`src/rtl/cdc_in_arbiter.sv`:
```
// Round-robin burst arbiter that merges N_SRC byte streams onto the single usb_cdc IN port.
// Define ARB_TAG_EN to prefix every grant with a tag byte 8'hA0 | owner index.
module cdc_in_arbiter #(
  parameter int N_SRC     = 2,
  parameter int MAX_BURST = 8
) (
  input  logic               clk,
  input  logic               rstn,
  input  logic [8*N_SRC-1:0] src_data_i,
  input  logic [N_SRC-1:0]   src_valid_i,
  output logic [N_SRC-1:0]   src_ready_o,
  output logic [7:0]         in_data_o,
  output logic               in_valid_o,
  input  logic               in_ready_i,
  output logic [N_SRC-1:0]   grant_o,
  output logic               busy_o
);

  localparam int IW = $clog2(N_SRC);
  localparam int CW = $clog2(MAX_BURST + 1);

  typedef enum logic [1:0] {
    S_IDLE  = 2'd0,
`ifdef ARB_TAG_EN
    S_TAG   = 2'd2,
`endif
    S_BURST = 2'd1
  } state_t;

  state_t          r_state, w_state_nxt;
  logic [IW-1:0]   r_g, w_g_nxt;
  logic [IW-1:0]   r_last, w_last_nxt;
  logic [N_SRC-1:0] r_grant, w_grant_nxt;
  logic [CW-1:0]   r_cnt, w_cnt_nxt;

  logic [7:0]      w_src_byte [N_SRC];
  logic [IW-1:0]   w_idx, w_pick;
  logic            w_found;
  logic            w_sel_valid;
  logic            w_xfer;

  for (genvar k = 0; k < N_SRC; k++) begin : g_unpack
    assign w_src_byte[k] = src_data_i[8*k +: 8];
  end

  // Rotating priority: the first requester after the previous owner wins.
  always_comb begin
    w_found = 1'b0;
    w_pick  = r_last;
    w_idx   = r_last;
    for (int i = 1; i <= N_SRC; i++) begin
      w_idx = IW'((int'(r_last) + i) % N_SRC);
      if (!w_found && src_valid_i[w_idx]) begin
        w_found = 1'b1;
        w_pick  = w_idx;
      end
    end
  end

  assign w_sel_valid = src_valid_i[r_g];
  assign w_xfer      = (r_state == S_BURST) && w_sel_valid && in_ready_i;
  assign grant_o     = r_grant;
  assign busy_o      = (r_state != S_IDLE);

  // NOTE: every signal written here gets a default first, so no path can infer a latch.
  always_comb begin
    w_state_nxt = r_state;
    w_g_nxt     = r_g;
    w_last_nxt  = r_last;
    w_grant_nxt = r_grant;
    w_cnt_nxt   = r_cnt;
    in_data_o   = 8'h00;
    in_valid_o  = 1'b0;
    src_ready_o = '0;
    case (r_state)
      S_IDLE: begin
        if (w_found) begin
          w_g_nxt     = w_pick;
          w_grant_nxt = {{(N_SRC-1){1'b0}}, 1'b1} << w_pick;
          w_cnt_nxt   = '0;
`ifdef ARB_TAG_EN
          w_state_nxt = S_TAG;
`else
          w_state_nxt = S_BURST;
`endif
        end
      end
`ifdef ARB_TAG_EN
      S_TAG: begin
        in_data_o  = 8'hA0 | 8'(r_g);
        in_valid_o = 1'b1;
        if (in_ready_i) w_state_nxt = S_BURST;
      end
`endif
      S_BURST: begin
        in_data_o        = w_src_byte[r_g];
        in_valid_o       = w_sel_valid;
        src_ready_o[r_g] = in_ready_i;
        if (w_xfer) w_cnt_nxt = r_cnt + 1'b1;
        // Release only on a byte boundary: either the burst is full or the owner went idle.
        if (!w_sel_valid || (w_xfer && r_cnt == CW'(MAX_BURST - 1))) begin
          w_state_nxt = S_IDLE;
          w_last_nxt  = r_g;
          w_grant_nxt = '0;
        end
      end
      default: w_state_nxt = S_IDLE;
    endcase
  end

  // NOTE: sequential state uses non-blocking assignments so every register updates together.
  always_ff @(posedge clk or negedge rstn) begin
    if (!rstn) begin
      r_state <= S_IDLE;
      r_g     <= '0;
      r_last  <= IW'(N_SRC - 1);
      r_grant <= '0;
      r_cnt   <= '0;
    end else begin
      r_state <= w_state_nxt;
      r_g     <= w_g_nxt;
      r_last  <= w_last_nxt;
      r_grant <= w_grant_nxt;
      r_cnt   <= w_cnt_nxt;
    end
  end

endmodule

```
`config.mk`:
```
export PLATFORM = ihp-sg13g2
export DESIGN_NAME = cdc_in_arbiter
export DESIGN_NICKNAME = d
export VERILOG_FILES = /design/src/rtl/cdc_in_arbiter.sv
export SDC_FILE = /design/constraint.sdc
export NUM_CORES = 1
export LEC_CHECK = 0
export BUFFER_PORTS_ARGS = -buffer_cell sg13g2_buf_2
export CORE_AREA = 18 18 81 84
export DETAILED_ROUTE_END_ITERATION = 12
export DIE_AREA = 0 0 99 102
export SETUP_SLACK_MARGIN = 0.02
export SYNTH_ARGS = -nofsm -noshare
export SYNTH_HDL_FRONTEND = slang
export SYNTH_SLANG_ARGS = --single-unit
```
`constraint.sdc`:
```
create_clock -name clk -period 1.39 [get_ports clk]
set_input_delay 0.139 -clock clk [delete_from_list [all_inputs] [get_ports clk]]
set_output_delay 0.139 -clock clk [all_outputs]
set_load 0.01 [all_outputs]
```
==> impl_metrics.xml, run 1 <==
<?xml version="1.0" encoding="UTF-8"?>
<metrics>
  <group name="timing">
    <metric name="total_negative_setup_slack" unit="ns">0</metric>
    <metric name="slew_violations" unit="">0</metric>
    <metric name="setup_viol_count_final" unit="">0</metric>
    <metric name="tightest_slew" unit="ns">0.285</metric>
    <metric name="hold_ws" unit="ns">0.177</metric>
    <metric name="fanout_violations" unit="">0</metric>
    <metric name="hold_vio_cnt_final" unit="">0</metric>
    <metric name="fin_worst_skew" unit="ns">0.000425</metric>
    <metric name="maxClockFrequency" unit="MHz">894</metric>
    <metric name="unrepaired_setup_endpoints_after_global_routing" unit="">false</metric>
    <metric name="slew_headroom" unit="%">88.6</metric>
    <metric name="timing.final.crit_period" unit="ns">1.12</metric>
    <metric name="final_min_period_over_clock_period" unit="%">80.4</metric>
  </group>
  <group name="detailed_routing">
    <metric name="vias" unit="">661</metric>
    <metric name="post_detailed_route_wirelength_per_cell" unit="µm">22.0</metric>
    <metric name="vias_per_cell" unit="">5.25</metric>
    <metric name="drtIter0Drc" unit="">27</metric>
    <metric name="routed_wl_metal3" unit="µm">1380</metric>
    <metric name="sum_of_metal4_wire_segment_lengths_after_detailed_routing" unit="µm">7</metric>
    <metric name="drt_pass1_iterations" unit="">4</metric>
    <metric name="route.antenna.remaining_nets" unit="">0</metric>
    <metric name="wirelength" unit="µm">2780</metric>
    <metric name="drt_drc" unit="">0</metric>
    <metric name="drt-metal2-wl" unit="µm">1380</metric>
  </group>
  <group name="floorplanning">
    <metric name="floorplan.io_pins" unit="">35</metric>
    <metric name="core-area" unit="mm²">0.00401</metric>
    <metric name="placement_rows" unit="">17</metric>
    <metric name="die-width" unit="µm">99</metric>
    <metric name="tapCellCount" unit="">0</metric>
    <metric name="die_area" unit="mm²">0.0101</metric>
    <metric name="fp.dieH" unit="µm">102</metric>
    <metric name="initial_core_util" unit="%">28.2</metric>
  </group>
  <group name="place">
    <metric name="gpl.final_weighted_congestion" unit="">0.604</metric>
    <metric name="placed_cell_area" unit="mm²">0.00146</metric>
    <metric name="dp_hpwl" unit="µm">2270</metric>
    <metric name="numPortBuffers" unit="">34</metric>
  </group>
  <group name="cells_and_area">
    <metric name="antenna_cells_inserted" unit="">0</metric>
    <metric name="areaGrowthSynthToFinish" unit="%">32.1</metric>
    <metric name="finalCoreUtilization" unit="%">37.2</metric>
    <metric name="layout.cell_area.non_filler" unit="mm²">0.00149</metric>
    <metric name="fraction_of_final_layout_cells_sized_beyond_drive_strength_1" unit="%">31.0</metric>
    <metric name="design.final.nets" unit="">148</metric>
  </group>
  <group name="synth">
    <metric name="ys.warnings.count" unit="">1</metric>
    <metric name="postSynthAreaPerCell" unit="µm²">13.3</metric>
    <metric name="synthesis.nets" unit="">106</metric>
    <metric name="postSynthCellCount" unit="">85</metric>
    <metric name="netlist-cell-type-count" unit="">19</metric>
    <metric name="syn-cell-area" unit="mm²">0.00113</metric>
    <metric name="yosys_register_bits" unit="">9</metric>
    <metric name="seq_area_frac_synth" unit="%">39.0</metric>
  </group>
  <group name="clock_network">
    <metric name="numCtsBuffers" unit="">3</metric>
    <metric name="count_of_hold_fix_buffers_inserted_at_cts" unit="">0</metric>
    <metric name="clock-root-buffer" unit="">sg13g2_buf_2</metric>
    <metric name="sink_count_of_the_clock_tree" unit="">9</metric>
    <metric name="cts.path.max_buffers" unit="">2</metric>
    <metric name="insertion_delay" unit="ns">0.15</metric>
    <metric name="cts_resized" unit="">0</metric>
    <metric name="cts_htree_levels" unit="">1</metric>
    <metric name="cts_post_setup_buffers_inserted" unit="">0</metric>
    <metric name="cts_tree" unit="">done</metric>
    <metric name="clock_pin_slew_on_the_worst_setup_and_hold_paths" unit="ns">0.05</metric>
  </group>
  <group name="critical_path">
    <metric name="timing.setup.critical_path_class" unit="">register to output pin</metric>
    <metric name="r2r_setup_slack" unit="ns">0.42</metric>
    <metric name="timing.critical_path.from_type" unit="">register</metric>
    <metric name="required" unit="ns">1.25</metric>
    <metric name="crit_path_max_incr_delay" unit="ns">0.23</metric>
    <metric name="critical_path.most_common_cell" unit="">sg13g2_buf_1</metric>
    <metric name="timing.critical_path.arrival" unit="ns">0.98</metric>
    <metric name="cp_max_fo" unit="">8</metric>
    <metric name="worstSetupEndpointType" unit="">output pin</metric>
    <metric name="r2r_end" unit="">r_last</metric>
    <metric name="timing.reg2reg.worst_path_depth" unit="">4</metric>
    <metric name="crit_slowest_cell" unit="">sg13g2_dfrbpq_1</metric>
    <metric name="critical_path_cell_sequence" unit="">buf_1 -&gt; buf_1 -&gt; nand2_1 -&gt; a21oi_1 -&gt; buf_2</metric>
    <metric name="critical_path.reg2reg.startpoint" unit="">r_cnt[2]</metric>
  </group>
  <group name="flow_run">
    <metric name="max-cap-violations" unit="">0</metric>
  </group>
  <group name="pwr">
    <metric name="cell_internal_pwr" unit="W">0.000802</metric>
    <metric name="leakage" unit="nW">162</metric>
    <metric name="p_seq_share" unit="%">44.7</metric>
    <metric name="power.combinational.fraction" unit="%">47.2</metric>
    <metric name="sw_share" unit="%">33.2</metric>
    <metric name="max-vdd-ir-drop" unit="mV">6.28</metric>
    <metric name="share_clk_of_total_power" unit="%">8.2</metric>
    <metric name="total_switching_power" unit="W">0.000399</metric>
    <metric name="power_density" unit="mW/mm²">804</metric>
  </group>
  <group name="status">
    <metric name="outcome" unit="">finished clean</metric>
  </group>
  <group name="global_route">
    <metric name="groute.usage.overall" unit="%">4.07</metric>
    <metric name="grt-ovfl-total" unit="">0</metric>
    <metric name="grt_pass1_wl" unit="µm">4490</metric>
    <metric name="antenna_violations_before_repair" unit="">0</metric>
    <metric name="grt_pass1_vias" unit="">711</metric>
    <metric name="grt_max_degree" unit="">9</metric>
  </group>
  <group name="min_path">
    <metric name="timing.hold.worst.class" unit="">input pin to asynchronous set/reset pin</metric>
  </group>
</metrics>
-- registers in the layout (all words and copies together) (netlist names) --
register / flops
r_last: 1
r_state: 1
r_cnt: 4
r_g: 1
grant_o: 2
-- power groups by stage --
stage / clock network (W) / logic (W) / registers, W
after floorplan: 0 / 0.000327 / 0.000549
after global placement: 0 / 0.000557 / 0.000538
after detailed placement: 0 / 0.000566 / 0.000544
after CTS: 0.000104 / 0.000573 / 0.000536
after global routing: 0.000115 / 0.000634 / 0.000547
final: 0.0000980 / 0.000567 / 0.000537
-- how the worst max path moves through the flow --
stage,from,end,slack [ns],cells after the start
after floorplan,r_cnt[2],r_last,0.54,4
after global placement,r_cnt[2],r_last,0.45,4
after detailed placement,r_cnt[2],r_last,0.43,4
after CTS,r_g,in_data_o[1],0.27,5
after global routing,r_g,in_data_o[6],0.16,5
final,r_g,in_data_o[1],0.27,5
-- Yosys cell counts --
library cell / n / area [µm²]
sg13g2_nor2b_2: 1 / 12.7
sg13g2_dfrbpq_1: 9 / 441
sg13g2_nand2b_1: 13 / 118
sg13g2_nand3_1: 2 / 18.1
sg13g2_a21oi_1: 12 / 109
sg13g2_a22oi_1: 1 / 10.8
sg13g2_nand4_1: 5 / 54.4
sg13g2_nor2b_1: 1 / 9.07
sg13g2_o21ai_1: 4 / 36.3
sg13g2_xor2_1: 2 / 29.0
sg13g2_buf_1: 3 / 21.8
sg13g2_a21o_1: 2 / 25.4
sg13g2_and3_1: 1 / 12.7
sg13g2_nand2_1: 15 / 109
sg13g2_xnor2_1: 1 / 14.5
sg13g2_mux2_2: 1 / 20.0
sg13g2_nor2_1: 7 / 50.8
sg13g2_inv_1: 2 / 10.9
sg13g2_and2_1: 3 / 27.2
-- layout make-up --
| type | count | area (µm²) |
|---|---|---|
| sequential | 9 | 441 |
| clock inverter | 1 | 5.44 |
| clock buffer | 3 | 27.2 |
| fill | 273 | 2520 |
| inverter | 2 | 10.9 |
| timing repair buffer | 40 | 352 |
| multi-input combinational | 71 | 657 |
-- stage by stage --
| step | instances | setup slack (ns) | total power [W] |
|---|---|---|---|
| after floorplan | 85 | 0.540 | 0.000876 |
| after global placement | 122 | 0.448 | 0.00109 |
| after detailed placement | 122 | 0.429 | 0.00111 |
| after CTS | 126 | 0.270 | 0.00121 |
| after global routing | 126 | 0.157 | 0.00130 |
| final | 126 | 0.272 | 0.00120 |
-- critical path: cells and delay by family (launching register included) --
family	cells	cell delay [ns]
AO/OA/AOI/OAI	1	0.09
buffers and inverters	3	0.44
flip-flops	1	0.23
AND/OR/NAND/NOR	1	0.07
-- layer usage --
| metal | vias up | global-route usage (%) | part of all wire, % |
|---|---|---|---|
| Metal5 | - | 0 | 0 |
| Metal3 | 4 | 7.28 | 50 |
| Metal1 | 374 | - | - |
| Metal4 | 0 | 0 | 0.25 |
| Metal2 | 283 | 9.12 | 50 |
-- logic make-up (layout without fill, tap and decap cells) --
group	count (synthesis)	after routing	synth area share [%]
flops	9	9	39.0
compound gates	19	19	16.0
mux	1	1	1.77
buf+inv	5	46	2.89
simple gates	48	48	36.4
xor+xnor	3	3	3.85
-- layout by cell type (no fill, tap or decap), types with 3 or more instances in the layout --
cell type and instances:
sg13g2_o21ai_1 4, sg13g2_buf_1 6, sg13g2_and2_1 3, sg13g2_a21oi_1 12, sg13g2_nand4_1 5, sg13g2_buf_2 37, sg13g2_inv_1 3, sg13g2_nand2b_1 13
sg13g2_nand2_1 15, sg13g2_dfrbpq_1 9, sg13g2_nor2_1 7
Note: power is estimated with default switching activity, not from simulation.
==> run 2: changes to the inputs <==
==> constraint.sdc (replaced) <==
create_clock -name clk -period 0.9 [get_ports clk]
set_input_delay 0.09 -clock clk [delete_from_list [all_inputs] [get_ports clk]]
set_output_delay 0.09 -clock clk [all_outputs]
set_load 0.01 [all_outputs]
==> run 2 against run 1 <==
Effect of this change:
- utilization is 3.8 points higher
- setup slack worse by 0.25 ns
- final cell count is 4.8% higher
- global-route usage is 0.083 points lower
- clock skew is 0.00073 ns higher
- register-to-register slack worse by 0.38 ns
- hold slack worse by 0.035 ns
==> impl_metrics.xml, run 2 (synthesis gave the netlist of run 1 again) <==
<?xml version="1.0" encoding="UTF-8"?>
<metrics>
  <group name="critical_path">
    <metric name="required" unit="ns">0.81</metric>
    <metric name="timing.reg2reg.worst_path_depth" unit="">4</metric>
    <metric name="timing.critical_path.from_type" unit="">register</metric>
    <metric name="timing.setup.critical_path_class" unit="">register to output pin</metric>
    <metric name="r2r_end" unit="">r_cnt[2]</metric>
    <metric name="crit_path_start" unit="">r_g</metric>
    <metric name="critical_path.reg2reg.startpoint" unit="">r_g</metric>
    <metric name="cp_max_fo" unit="">8</metric>
    <metric name="worstSetupEndpointType" unit="">output pin</metric>
    <metric name="timing.critical_path.arrival" unit="ns">0.78</metric>
    <metric name="r2r_setup_slack" unit="ns">0.04</metric>
  </group>
  <group name="pwr">
    <metric name="finalPower" unit="W">0.00212</metric>
    <metric name="share_clk_of_total_power" unit="%">7.5</metric>
    <metric name="power.combinational.fraction" unit="%">52.4</metric>
    <metric name="cell_internal_pwr" unit="W">0.00144</metric>
    <metric name="sw_share" unit="%">32.2</metric>
    <metric name="leakage" unit="nW">156</metric>
    <metric name="power_density" unit="mW/mm²">1290</metric>
    <metric name="p_seq_share" unit="%">40.2</metric>
    <metric name="total_switching_power" unit="W">0.000681</metric>
    <metric name="max-vdd-ir-drop" unit="mV">10.1</metric>
  </group>
  <group name="cells_and_area">
    <metric name="areaGrowthSynthToFinish" unit="%">45.6</metric>
    <metric name="antenna_cells_inserted" unit="">0</metric>
    <metric name="design.final.nets" unit="">154</metric>
    <metric name="mostFrequentLayoutCells" unit="">sg13g2_buf_2 (37), sg13g2_nand2_1 (15), sg13g2_nand2b_1 (13)</metric>
    <metric name="top_register" unit="">r_cnt</metric>
    <metric name="final_common_cell" unit="">sg13g2_buf_2</metric>
    <metric name="largest_reg_flops" unit="">4</metric>
    <metric name="layout.filler_cells" unit="">268</metric>
    <metric name="finalCoreUtilization" unit="%">41.0</metric>
    <metric name="fraction_of_final_layout_cells_sized_beyond_drive_strength_1" unit="%">38.6</metric>
  </group>
  <group name="detailed_routing">
    <metric name="drt_drc" unit="">0</metric>
    <metric name="vias_per_cell" unit="">5.48</metric>
    <metric name="drtIter0Drc" unit="">43</metric>
    <metric name="drt_pass1_iterations" unit="">4</metric>
    <metric name="route.antenna.remaining_nets" unit="">0</metric>
    <metric name="vias" unit="">723</metric>
    <metric name="wirelength" unit="µm">2850</metric>
    <metric name="post_detailed_route_wirelength_per_cell" unit="µm">21.6</metric>
  </group>
  <group name="place">
    <metric name="numPortBuffers" unit="">34</metric>
    <metric name="dp_hpwl" unit="µm">2320</metric>
    <metric name="gpl.final_weighted_congestion" unit="">0.583</metric>
  </group>
  <group name="floorplanning">
    <metric name="tapCellCount" unit="">0</metric>
    <metric name="floorplan.io_pins" unit="">35</metric>
    <metric name="placement_rows" unit="">17</metric>
    <metric name="core-area" unit="mm²">0.00401</metric>
    <metric name="die_area" unit="mm²">0.0101</metric>
    <metric name="fp.dieH" unit="µm">102</metric>
    <metric name="die-width" unit="µm">99</metric>
    <metric name="initial_core_util" unit="%">28.2</metric>
  </group>
  <group name="flow_run">
    <metric name="max-cap-violations" unit="">0</metric>
  </group>
  <group name="timing">
    <metric name="slew_headroom" unit="%">94.0</metric>
    <metric name="fin_worst_skew" unit="ns">0.00116</metric>
    <metric name="timing.final.crit_period" unit="ns">0.875</metric>
    <metric name="slew_violations" unit="">0</metric>
    <metric name="maxClockFrequency" unit="MHz">1140</metric>
    <metric name="unrepaired_setup_endpoints_after_global_routing" unit="">true</metric>
    <metric name="setup_viol_count_final" unit="">0</metric>
    <metric name="tightest_slew" unit="ns">0.150</metric>
    <metric name="final_min_period_over_clock_period" unit="%">97.2</metric>
    <metric name="total_negative_setup_slack" unit="ns">0</metric>
    <metric name="hold_vio_cnt_final" unit="">0</metric>
    <metric name="fanout_violations" unit="">0</metric>
  </group>
  <group name="clock_network">
    <metric name="cts_tree" unit="">done</metric>
    <metric name="insertion_delay" unit="ns">0.16</metric>
    <metric name="count_of_hold_fix_buffers_inserted_at_cts" unit="">0</metric>
    <metric name="clock-root-buffer" unit="">sg13g2_buf_2</metric>
    <metric name="sink_count_of_the_clock_tree" unit="">9</metric>
    <metric name="clock_pin_slew_on_the_worst_setup_and_hold_paths" unit="ns">0.06</metric>
    <metric name="cts_htree_levels" unit="">1</metric>
    <metric name="cts.path.max_buffers" unit="">2</metric>
    <metric name="numCtsBuffers" unit="">3</metric>
  </group>
  <group name="status">
    <metric name="outcome" unit="">finished clean</metric>
  </group>
  <group name="min_path">
    <metric name="timing.hold.worst.class" unit="">input pin to asynchronous set/reset pin</metric>
  </group>
  <group name="global_route">
    <metric name="grt_max_degree" unit="">9</metric>
    <metric name="grt-ovfl-total" unit="">0</metric>
    <metric name="antenna_violations_before_repair" unit="">0</metric>
    <metric name="grt_pass1_wl" unit="µm">4490</metric>
    <metric name="grt_pass1_vias" unit="">734</metric>
    <metric name="groute.usage.overall" unit="%">3.98</metric>
  </group>
</metrics>
## run 2: per-stage QoR
stage               hold WS, ns  setup WS [ns]  instances  instance area [µm²]
finish                    0.142         0.0251        132                 1650
global route              0.128        -0.0335        132                 1650
CTS                       0.137         0.0131        130                 1580
detailed placement        0.306         0.0526        126                 1490
global placement          0.302         0.0943        126                 1490
floorplan                 0.187         0.0496         85                 1130
## run 2: worst max path at each step
stage / endpoint / slack (ns) / cells after the start
floorplan: r_last / 0.05 / 4
global placement: r_cnt[2] / 0.09 / 4
detailed placement: r_cnt[2] / 0.05 / 4
CTS: r_cnt[2] / 0.01 / 4
global route: in_data_o[0] / -0.03 / 5
finish: in_data_o[3] / 0.03 / 5
## run 2: worst max-delay path, cell delays in order (launching register included)
cell	delay, ns
sg13g2_dfrbpq_2	0.21
sg13g2_buf_8	0.09
sg13g2_buf_8	0.08
sg13g2_nand2b_1	0.08
sg13g2_a21oi_1	0.07
sg13g2_buf_2	0.10
## run 2: per-layer routing
| metal | routed length (µm) | global-route usage (%) | vias up |
|---|---|---|---|
| Metal1 | - | - | 388 |
| Metal5 | 0 | 0 | - |
| Metal2 | 1390 | 9.07 | 327 |
| Metal3 | 1430 | 7.02 | 8 |
| Metal4 | 38 | 0 | 0 |
## run 2: area by class of cell
class	count	area [µm²]	area share, %
multi-input cells	71	682	41.5
repair buffers	46	474	28.8
flip-flops and latches	9	445	27.0
clock buffers	3	27.2	1.65
inverters	2	12.7	0.772
clock inverters	1	5.44	0.331
## run 2: what timing repair did
item                                    4_1_cts  5_1_grt
endpoints found under the setup margin        9       13
pin swaps                                     4        6
resized for setup                            10        8
hold endpoints to repair                      0        0
setup buffers                                 0        2
## run 2: power groups by stage
stage                     Combinational, W  Sequential [W]  Clock [W]
after global placement            0.000874        0.000838          0
final                              0.00111        0.000850   0.000158
after global routing               0.00120        0.000862   0.000183
after detailed placement          0.000887        0.000840          0
after CTS                          0.00101        0.000842   0.000168
after floorplan                   0.000505        0.000848          0
